$ cat config.mk
export PLATFORM = asap7
export DESIGN_NAME = pipe_hazard_ctrl_flat
export DESIGN_NICKNAME = d
export VERILOG_FILES = /design/src/rtl/pipe_hazard_ctrl_if.sv /design/src/rtl/pipe_hazard_ctrl.sv /design/src/flat_wrapper.sv
export SDC_FILE = /design/constraint.sdc
export NUM_CORES = 1
export LEC_CHECK = 0
export BUFFER_PORTS_ARGS = -buffer_cell BUFx4_ASAP7_75t_R
export CAP_MARGIN = 20
export CORE_MARGIN = 1
export CORE_UTILIZATION = 50
export CORNER = BC
export CTS_CLUSTER_SIZE = 24
export DETAILED_ROUTE_END_ITERATION = 6
export PLACE_DENSITY = 0.82
export RECOVER_POWER = 50
export SETUP_SLACK_MARGIN = 30.0
export SLEW_MARGIN = 20
export SYNTH_ARGS = -nofsm -noshare
export SYNTH_HDL_FRONTEND = slang
export SYNTH_SLANG_ARGS = --single-unit
$ cat constraint.sdc
# times in ps, capacitances in fF
create_clock -name clk -period 655 [get_ports clk]
set_input_delay 65.5 -clock clk [delete_from_list [all_inputs] [get_ports clk]]
set_output_delay 65.5 -clock clk [all_outputs]
set_load 2 [all_outputs]
$ cat src/rtl/pipe_hazard_ctrl_if.sv
// Pipeline hazard controller bus.
// It carries the ID/EX/WB stage tags into the controller and the per-stage
// enables, flushes and forwarding selects back out to the pipeline registers.
interface pipe_hazard_ctrl_if #(
  parameter int REG_W = 6,
  parameter int CNT_W = 32
);
  // Stage tags presented by the pipeline
  logic [REG_W-1:0] id_rs1;
  logic [REG_W-1:0] id_rs2;
  logic             id_rs1_used;
  logic             id_rs2_used;
  logic             ex_valid;
  logic [REG_W-1:0] ex_rd;
  logic             ex_we;
  logic             ex_is_load;
  logic             ex_multicycle;
  logic             branch_taken;
  logic             wb_valid;
  logic [REG_W-1:0] wb_rd;
  logic             wb_we;

  // Controls returned to the pipeline
  logic             if_en;
  logic             id_en;
  logic             ex_en;
  logic             id_flush;
  logic             ex_flush;
  logic             wb_flush;
  logic [1:0]       fwd_a_sel;
  logic [1:0]       fwd_b_sel;
  logic             mc_done;
  logic [CNT_W-1:0] stall_cycles;

  // Pipeline side: drives stage tags, consumes controls
  modport master (
    output id_rs1, id_rs2, id_rs1_used, id_rs2_used,
           ex_valid, ex_rd, ex_we, ex_is_load, ex_multicycle, branch_taken,
           wb_valid, wb_rd, wb_we,
    input  if_en, id_en, ex_en, id_flush, ex_flush, wb_flush,
           fwd_a_sel, fwd_b_sel, mc_done, stall_cycles
  );

  // Controller side: consumes stage tags, drives controls
  modport slave (
    input  id_rs1, id_rs2, id_rs1_used, id_rs2_used,
           ex_valid, ex_rd, ex_we, ex_is_load, ex_multicycle, branch_taken,
           wb_valid, wb_rd, wb_we,
    output if_en, id_en, ex_en, id_flush, ex_flush, wb_flush,
           fwd_a_sel, fwd_b_sel, mc_done, stall_cycles
  );
endinterface

$ cat src/rtl/pipe_hazard_ctrl.sv
// Hazard / sequencing controller for a three-register RISC-V pipeline.
// Produces stage enables and flushes for load-use stalls, multi-cycle EX
// operations and taken branches, ID operand forwarding selects, and a
// saturating count of fetch-stall cycles. Everything except the stall counter
// is combinational from the state and the stage tags.
module pipe_hazard_ctrl #(
  parameter int REG_W  = 6,
  parameter int MC_LAT = 4,
  parameter int CNT_W  = 32
) (
  input logic               clk,
  input logic               rst_n,
  pipe_hazard_ctrl_if.slave bus
);

  localparam int MC_W = $clog2(MC_LAT + 1);
  // Reload value so that the op occupies EX for exactly MC_LAT cycles:
  // one cycle in RUN, then MC_LAT-1 cycles in MC_BUSY counting down to 0.
  localparam logic [MC_W-1:0] MC_LOAD = (MC_LAT > 1) ? MC_W'(MC_LAT - 2) : '0;

  typedef enum logic [1:0] {
    RST_HOLD = 2'd0,
    RUN      = 2'd1,
    MC_BUSY  = 2'd2
  } state_t;

  state_t           state;
  state_t           next_state;
  logic [MC_W-1:0]  mc_cnt;
  logic [MC_W-1:0]  mc_cnt_nxt;
  logic [CNT_W-1:0] stall_cycles;

  logic       exm_1, exm_2, wbm_1, wbm_2, load_use;
  logic [1:0] fwd_a_c, fwd_b_c;
  logic       if_en_c, id_en_c, ex_en_c;
  logic       id_flush_c, ex_flush_c, wb_flush_c;
  logic [1:0] fwd_a_out, fwd_b_out;
  logic       mc_done_c;

  // Register matches against EX and WB producers; register 0 never matches
  always_comb begin
    exm_1 = bus.ex_valid & bus.ex_we & (bus.ex_rd != '0) & bus.id_rs1_used & (bus.ex_rd == bus.id_rs1);
    exm_2 = bus.ex_valid & bus.ex_we & (bus.ex_rd != '0) & bus.id_rs2_used & (bus.ex_rd == bus.id_rs2);
    wbm_1 = bus.wb_valid & bus.wb_we & (bus.wb_rd != '0) & bus.id_rs1_used & (bus.wb_rd == bus.id_rs1);
    wbm_2 = bus.wb_valid & bus.wb_we & (bus.wb_rd != '0) & bus.id_rs2_used & (bus.wb_rd == bus.id_rs2);
    load_use = bus.ex_is_load & (exm_1 | exm_2);
  end

  // Forwarding priority: a non-load EX result beats WB; load data is not ready in EX
  always_comb begin
    fwd_a_c = 2'b00;
    fwd_b_c = 2'b00;
    if (exm_1 && !bus.ex_is_load) begin
      fwd_a_c = 2'b10;
    end else if (wbm_1) begin
      fwd_a_c = 2'b01;
    end else begin
      fwd_a_c = 2'b00;
    end
    if (exm_2 && !bus.ex_is_load) begin
      fwd_b_c = 2'b10;
    end else if (wbm_2) begin
      fwd_b_c = 2'b01;
    end else begin
      fwd_b_c = 2'b00;
    end
  end

  // Next-state and stage-control decode; priority multicycle > branch > load-use
  always_comb begin
    next_state = state;
    mc_cnt_nxt = mc_cnt;
    if_en_c    = 1'b0;
    id_en_c    = 1'b0;
    ex_en_c    = 1'b0;
    id_flush_c = 1'b0;
    ex_flush_c = 1'b0;
    wb_flush_c = 1'b0;
    fwd_a_out  = 2'b00;
    fwd_b_out  = 2'b00;
    mc_done_c  = 1'b0;
    case (state)
      RST_HOLD: begin
        id_flush_c = 1'b1;
        ex_flush_c = 1'b1;
        wb_flush_c = 1'b1;
        next_state = RUN;
      end
      RUN: begin
        if_en_c   = 1'b1;
        id_en_c   = 1'b1;
        ex_en_c   = 1'b1;
        fwd_a_out = fwd_a_c;
        fwd_b_out = fwd_b_c;
        if (bus.ex_valid && bus.ex_multicycle) begin
          if (MC_LAT > 1) begin
            // Freeze the whole front end and keep bubbles flowing into WB
            if_en_c    = 1'b0;
            id_en_c    = 1'b0;
            ex_en_c    = 1'b0;
            wb_flush_c = 1'b1;
            mc_cnt_nxt = MC_LOAD;
            next_state = MC_BUSY;
          end else begin
            // Single-cycle latency: result is ready now
            mc_done_c = 1'b1;
          end
        end else if (bus.branch_taken && bus.ex_valid) begin
          // Kill the two younger instructions in IF/ID and ID/EX
          id_flush_c = 1'b1;
          ex_flush_c = 1'b1;
        end else if (load_use) begin
          // Hold IF and ID one cycle, insert a bubble behind the load
          if_en_c    = 1'b0;
          id_en_c    = 1'b0;
          ex_flush_c = 1'b1;
        end else begin
          next_state = RUN;
        end
      end
      MC_BUSY: begin
        fwd_a_out = fwd_a_c;
        fwd_b_out = fwd_b_c;
        if (mc_cnt == '0) begin
          // Last EX cycle: result advances and the pipeline resumes
          if_en_c    = 1'b1;
          id_en_c    = 1'b1;
          ex_en_c    = 1'b1;
          mc_done_c  = 1'b1;
          next_state = RUN;
        end else begin
          wb_flush_c = 1'b1;
          mc_cnt_nxt = mc_cnt - MC_W'(1);
        end
      end
      default: begin
        id_flush_c = 1'b1;
        ex_flush_c = 1'b1;
        wb_flush_c = 1'b1;
        next_state = RST_HOLD;
      end
    endcase
  end

  // State and multi-cycle countdown registers
  always_ff @(posedge clk or negedge rst_n) begin
    if (!rst_n) begin
      state  <= RST_HOLD;
      mc_cnt <= '0;
    end else begin
      state  <= next_state;
      mc_cnt <= mc_cnt_nxt;
    end
  end

  // Saturating count of cycles with fetch held, excluding the reset hold cycle
  always_ff @(posedge clk or negedge rst_n) begin
    if (!rst_n) begin
      stall_cycles <= '0;
    end else if ((state != RST_HOLD) && !if_en_c && (stall_cycles != '1)) begin
      stall_cycles <= stall_cycles + CNT_W'(1);
    end else begin
      stall_cycles <= stall_cycles;
    end
  end

  assign bus.if_en        = if_en_c;
  assign bus.id_en        = id_en_c;
  assign bus.ex_en        = ex_en_c;
  assign bus.id_flush     = id_flush_c;
  assign bus.ex_flush     = ex_flush_c;
  assign bus.wb_flush     = wb_flush_c;
  assign bus.fwd_a_sel    = fwd_a_out;
  assign bus.fwd_b_sel    = fwd_b_out;
  assign bus.mc_done      = mc_done_c;
  assign bus.stall_cycles = stall_cycles;

endmodule

$ cat src/flat_wrapper.sv
// flat-port wrapper written by rule: the top's interface ports become plain ports
module pipe_hazard_ctrl_flat 
#(
  parameter int REG_W  = 6,
  parameter int MC_LAT = 4,
  parameter int CNT_W  = 32
)
  (clk, rst_n, bus_id_rs1, bus_id_rs2, bus_id_rs1_used, bus_id_rs2_used, bus_ex_valid, bus_ex_rd, bus_ex_we, bus_ex_is_load, bus_ex_multicycle, bus_branch_taken, bus_wb_valid, bus_wb_rd, bus_wb_we, bus_if_en, bus_id_en, bus_ex_en, bus_id_flush, bus_ex_flush, bus_wb_flush, bus_fwd_a_sel, bus_fwd_b_sel, bus_mc_done, bus_stall_cycles);
  pipe_hazard_ctrl_if #(.REG_W(REG_W), .CNT_W(CNT_W)) bus_i ();
  input logic clk;
  input logic rst_n;
  input wire logic [$bits(bus_i.id_rs1)-1:0] bus_id_rs1;
  input wire logic [$bits(bus_i.id_rs2)-1:0] bus_id_rs2;
  input wire logic [$bits(bus_i.id_rs1_used)-1:0] bus_id_rs1_used;
  input wire logic [$bits(bus_i.id_rs2_used)-1:0] bus_id_rs2_used;
  input wire logic [$bits(bus_i.ex_valid)-1:0] bus_ex_valid;
  input wire logic [$bits(bus_i.ex_rd)-1:0] bus_ex_rd;
  input wire logic [$bits(bus_i.ex_we)-1:0] bus_ex_we;
  input wire logic [$bits(bus_i.ex_is_load)-1:0] bus_ex_is_load;
  input wire logic [$bits(bus_i.ex_multicycle)-1:0] bus_ex_multicycle;
  input wire logic [$bits(bus_i.branch_taken)-1:0] bus_branch_taken;
  input wire logic [$bits(bus_i.wb_valid)-1:0] bus_wb_valid;
  input wire logic [$bits(bus_i.wb_rd)-1:0] bus_wb_rd;
  input wire logic [$bits(bus_i.wb_we)-1:0] bus_wb_we;
  output wire logic [$bits(bus_i.if_en)-1:0] bus_if_en;
  output wire logic [$bits(bus_i.id_en)-1:0] bus_id_en;
  output wire logic [$bits(bus_i.ex_en)-1:0] bus_ex_en;
  output wire logic [$bits(bus_i.id_flush)-1:0] bus_id_flush;
  output wire logic [$bits(bus_i.ex_flush)-1:0] bus_ex_flush;
  output wire logic [$bits(bus_i.wb_flush)-1:0] bus_wb_flush;
  output wire logic [$bits(bus_i.fwd_a_sel)-1:0] bus_fwd_a_sel;
  output wire logic [$bits(bus_i.fwd_b_sel)-1:0] bus_fwd_b_sel;
  output wire logic [$bits(bus_i.mc_done)-1:0] bus_mc_done;
  output wire logic [$bits(bus_i.stall_cycles)-1:0] bus_stall_cycles;
  assign bus_i.id_rs1 = bus_id_rs1;
  assign bus_i.id_rs2 = bus_id_rs2;
  assign bus_i.id_rs1_used = bus_id_rs1_used;
  assign bus_i.id_rs2_used = bus_id_rs2_used;
  assign bus_i.ex_valid = bus_ex_valid;
  assign bus_i.ex_rd = bus_ex_rd;
  assign bus_i.ex_we = bus_ex_we;
  assign bus_i.ex_is_load = bus_ex_is_load;
  assign bus_i.ex_multicycle = bus_ex_multicycle;
  assign bus_i.branch_taken = bus_branch_taken;
  assign bus_i.wb_valid = bus_wb_valid;
  assign bus_i.wb_rd = bus_wb_rd;
  assign bus_i.wb_we = bus_wb_we;
  assign bus_if_en = bus_i.if_en;
  assign bus_id_en = bus_i.id_en;
  assign bus_ex_en = bus_i.ex_en;
  assign bus_id_flush = bus_i.id_flush;
  assign bus_ex_flush = bus_i.ex_flush;
  assign bus_wb_flush = bus_i.wb_flush;
  assign bus_fwd_a_sel = bus_i.fwd_a_sel;
  assign bus_fwd_b_sel = bus_i.fwd_b_sel;
  assign bus_mc_done = bus_i.mc_done;
  assign bus_stall_cycles = bus_i.stall_cycles;
  pipe_hazard_ctrl #(.REG_W(REG_W), .MC_LAT(MC_LAT), .CNT_W(CNT_W)) u_core (.clk(clk), .rst_n(rst_n), .bus(bus_i));
endmodule
### Word level (Yosys, flattened, before mapping)

Cells that the tools add are included.

* register bits: 37
* bits of input ports: 35
* output and inout bits: 43
* logic and storage cells: 80

* add/subtract/negate cells: 2
* equality and inequality tests: 12
* multiplexer cells: 32
* bitwise operators: 14
* reduce and logical (&&, ||, !) cells: 17

Operators by type and width (count)
* $add 32x1->32 const B: 1
* $ne 32x32->1 const B: 1
* $eq 6x6->1: 4
* $mux 2: 8
* $mux 1: 15
* $and 1x1->1: 13
* $reduce_bool 6->1: 2
* $pmux 1 s2: 5
* $logic_and 1x1->1: 6
* $mux 3: 2
* $pmux 2 s3: 1
* $pmux 3 s2: 1
* $reduce_and 3->1: 2
* $ne 2x1->1 const B: 2
* $reduce_bool 2->1: 2
* $logic_not 3->1: 1
* $ne 3x2->1 const B: 1
* $ne 3x3->1 const B: 1
* $sub 3x1->3 const B: 1
* $eq 2x1->1 const B: 1
* $eq 2x2->1 const B: 1
* $logic_not 1->1: 2
* $logic_not 2->1: 1
* $ne 2x2->1 const B: 1
* other kinds (2): 2

### Logic depth before layout (Yosys ltp)

* depth in word-level cells: 13
* gate-level depth with buffers: 8
* gate-level depth less buffers: 6

### Worst setup path after synthesis

No wires, ideal clock.

* path kind: input to output
* from: in bus_ex_rd[0]
* to: out bus_if_en
* arrival time: 198.6 ps
* required time: 589.5 ps
* path slack: 390.9 ps
* stages on the path: 7
* path buffers: 1
* cell sequence: XNOR2x2 OA211x2 AND5x1 OR2x2 AND3x1 INVx1 BUFx2

* word-level cells in the longest chain between the ends: 10
* elaborated cells between the ends (all ways): 14
* those cells by class: eq/ne: 2; mux: 4; bitwise: 7; reduce/logical: 1

RTL lines
* start, declared: RTL line flat_wrapper.sv:17 `input wire logic [$bits(bus_i.ex_rd)-1:0] bus_ex_rd;`
* $reduce_bool 6->1: RTL line pipe_hazard_ctrl.sv:42, pipe_hazard_ctrl.sv:43
* $and 1x1->1: RTL line pipe_hazard_ctrl.sv:42, pipe_hazard_ctrl.sv:43
* $and 1x1->1 (on tied branches) (2 in series): RTL line pipe_hazard_ctrl.sv:42, pipe_hazard_ctrl.sv:43
* $or 1x1->1 (*): RTL line pipe_hazard_ctrl.sv:46 `load_use = bus.ex_is_load & (exm_1 | exm_2);`
* $and 1x1->1 (*): RTL line pipe_hazard_ctrl.sv:46
* $mux 1 (*) (3 in series)
* $pmux 1 s2 (*)
* end, declared: RTL line flat_wrapper.sv:25 `output wire logic [$bits(bus_i.if_en)-1:0] bus_if_en;`

Every way passes the cells marked *; elsewhere a longest branch is shown, timed or not.

### Worst setup path after layout

* from: reg u_core.state[0]
* to: out bus_fwd_a_sel[0]

* word-level cells in the longest chain between the ends: 3
* elaborated cells between the ends (all ways): 4
* those cells by class: eq/ne: 2; mux: 1; reduce/logical: 1

RTL lines
* start, declared: RTL line pipe_hazard_ctrl.sv:27 `state_t state;`
* start signal, assigned: RTL line pipe_hazard_ctrl.sv:151 `state <= next_state;`
* $eq 2x1->1 / $eq 2x2->1 (equally long branches): RTL line pipe_hazard_ctrl.sv:82 `case (state)`
* $reduce_or 2->1 (no line) (*)
* $mux 2 (*): RTL line pipe_hazard_ctrl.sv:82
* end, declared: RTL line flat_wrapper.sv:31 `output wire logic [$bits(bus_i.fwd_a_sel)-1:0] bus_fwd_a_sel;`

Marked as above.

==> impl_metrics.ini <==
[run_status]
status = finished clean

[sta]
worst_pin_slew_ps = 156
fin_tns_setup_ps = 0
fmax_ghz = 3.26
skew_ps = 3.89
rsz0062_at_grt = no
hold_viol_final = 0
setup_viol = 0
layout_min_cycle_time_ps = 306
post-route-period-util = 0.468
setup_ws_ps = 349
drv_slew = 0
relSlewSlack = 0.511

[grt]
grt_overflow = 0
grt_max_degree = 38
grt_pass1_wl_um = 1250
grt_pass1_vias = 2747
grt_use_total = 0.0845

[die]
coreArea_sq_um = 71.9
die_w_um = 10.7
rows = 31
die_h_um = 10.7
ios = 78
start_util = 0.522
die_area_sq_um = 114

[route]
via_per_inst = 6.25
routedWlPerCell_um = 1.69
dr.pass1.iters = 4
vias = 2775
ant_nets = 0
drt_iter0_markers = 102
wl_m2_um = 260
drc_errors = 0
routed-wl-m3_um = 365
m4_length_um = 97
wl_um = 751

[worst_setup_path]
critPathArrivalTime_ps = 241
worstPathCellList = XOR2x2 > AND4x1 > AND5x1 > OA21x2 > BUFx4
ff2ff_setup_slack_ps = 377
worstSetupEndpointType = primary output
max_stage_delay_ps = 70
worst-path-buf-inv = 1
crit_required_ps = 590
r2r-end = u_core.bus.stall_cycles[9]
r2r_cells = 6
cp_slowest_cell = DFFASRHQNx1
critPathLaunchType = register
timing.rr.start = u_core.bus.stall_cycles[0]
crit_family = flip-flops
worstSetupPathType = register to primary output
crit_fanout = 9

[clock_tree]
clock_path_buffers = 2
ctsHoldBuffers = 0
cts_made_buffers = 5
clock_sinks = 37
cts_setup_buffers = 0
cts_tree = built
htree_levels = 2
cts.repair.resized = 0
cts_root_buffer = BUFx2
insertion_delay_ps = 39
clkTransAtPathRegs_ps = 24

[min_path]
min-delay-path-class = register to register
min_path_cells = 1
min-delay-start = u_core.bus.stall_cycles[31]
min_delay_worst_endpoint = u_core.bus.stall_cycles[31]

[yosys]
ys_seq_elements = 37
synth-main-ff-cell = DFFASRHQNx1
netlist_area_sq_um = 37.5
avgSynthCellArea_sq_um = 0.139
yosysUniqueCellTypes = 33
async_flop_share = 1.00
synth_area_leaders = DFFASRHQNx1 37%, XNOR2x2 18%, OR3x1 6.1%, OR4x1 6.0%, INVx1 5.6%
yosysSeqAreaShare = 0.374
synth_top_area_share = 0.374
yosysMostFrequentCell = INVx1
netlist_top_cells_count = 48 x INVx1, 41 x XNOR2x2, 37 x DFFASRHQNx1
synth_area_leader_cell = DFFASRHQNx1
netlist_instances = 269
ys_warn_count = 1

[layout]
nets = 416
stdcell_area_sq_um = 49.0
synthToLayoutAreaGrowth_pct = 30.5
drive_above_1_share = 0.398
final_util = 0.681
num_antenna_cells = 0

[power_and_ir_drop]
peakVddDrop_uv = 1750
power_density_mw_per_mm2 = 6410
power.leakage_nw = 29.4

[placed_design]
pre_cts_ws_ps = 361
dp_hpwl_um = 623
dpl_cell_area_sq_um = 48.1
globalplace.congestion = 0.543
portBuffers = 77

[flow_run]
drv_cap = 0
==> layer usage <==
metal	GRT usage	part of all wire
M7	0	0
M6	0	0
M5	0.0266	0.036
M4	0.0480	0.13
M3	0.170	0.49
M2	0.170	0.35
==> per-stage QoR <==
step / power [W] / hold slack, ps / instances
after global placement: 0.000253 / 40.8 / 436
after floorplan: 0.000212 / 39.7 / 305
after global routing: 0.000325 / 43.6 / 444
after detailed placement: 0.000254 / 41.6 / 436
final: 0.000314 / 41.7 / 444
after CTS: 0.000315 / 35.8 / 444
==> power breakdown <==
part           switching, W  internal, W
Combinational     0.0000741    0.0000820
Clock             0.0000278    0.0000343
Sequential        0.0000180    0.0000775
Total              0.000120     0.000194
==> layout make-up <==
| type | count | area, sq um |
|---|---|---|
| inverters | 48 | 2.10 |
| multi-input cells | 175 | 20.6 |
| flip-flops and latches | 37 | 14.0 |
| well taps | 62 | 1.81 |
| repair buffers | 77 | 7.83 |
| tie cells | 37 | 1.62 |
| fillers | 367 | 22.9 |
| clock buffers | 8 | 0.948 |
==> how the worst max path moves through the flow <==
stage / start / end / cells after the start
6_report: u_core.state[0] / bus_fwd_a_sel[0] / 5
5_1_grt: u_core.state[0] / bus_fwd_b_sel[0] / 5
4_1_cts: u_core.state[0] / bus_fwd_a_sel[0] / 5
3_5_place_dp: bus_ex_rd[5] / u_core.bus.stall_cycles[28] / 7
3_3_place_gp: bus_ex_rd[0] / u_core.bus.stall_cycles[24] / 7
2_1_floorplan: bus_ex_rd[0] / bus_if_en / 7
==> logic make-up after synthesis <==
family	synth area share
DFF	0.374
other	0.00117
buffers and inverters	0.0746
xor gates and xnor gates	0.208
AOI/OAI and AO/OA	0.0816
and+or+nand+nor	0.261
==> layout by cell type (no fill, tap or decap), types with 2 or more instances in the layout <==
| cell | synthesis | layout |
|---|---|---|
| BUFx4 | 0 | 76 |
| NOR3x1 | 2 | 2 |
| OA21x2 | 8 | 8 |
| INVx1 | 48 | 48 |
| OR4x1 | 22 | 22 |
| OR5x1 | 6 | 6 |
| XNOR2x2 | 41 | 41 |
| DFFASRHQNx1 | 37 | 37 |
| BUFx2 | 2 | 6 |
| NAND2x1 | 9 | 9 |
| AND5x1 | 5 | 5 |
| XNOR2x1 | 6 | 6 |
| OAI21x1 | 4 | 4 |
| BUFx8 | 0 | 2 |
| NOR2x1 | 5 | 5 |
| OR2x2 | 5 | 5 |
| AND2x2 | 3 | 3 |
| AOI21x1 | 3 | 3 |
| AND4x1 | 7 | 7 |
| OR3x1 | 26 | 26 |
| TIEHIx1 | 1 | 37 |
| AO21x1 | 2 | 2 |
| AND3x1 | 9 | 9 |
| OA211x2 | 3 | 3 |
==> sequential cells by signal, indices dropped and copies added, names as in the netlist <==
register / flops
u_core.state: 2
u_core.mc_cnt: 3
u_core.bus.stall_cycles: 32
(Power assumes the default switching activity.)
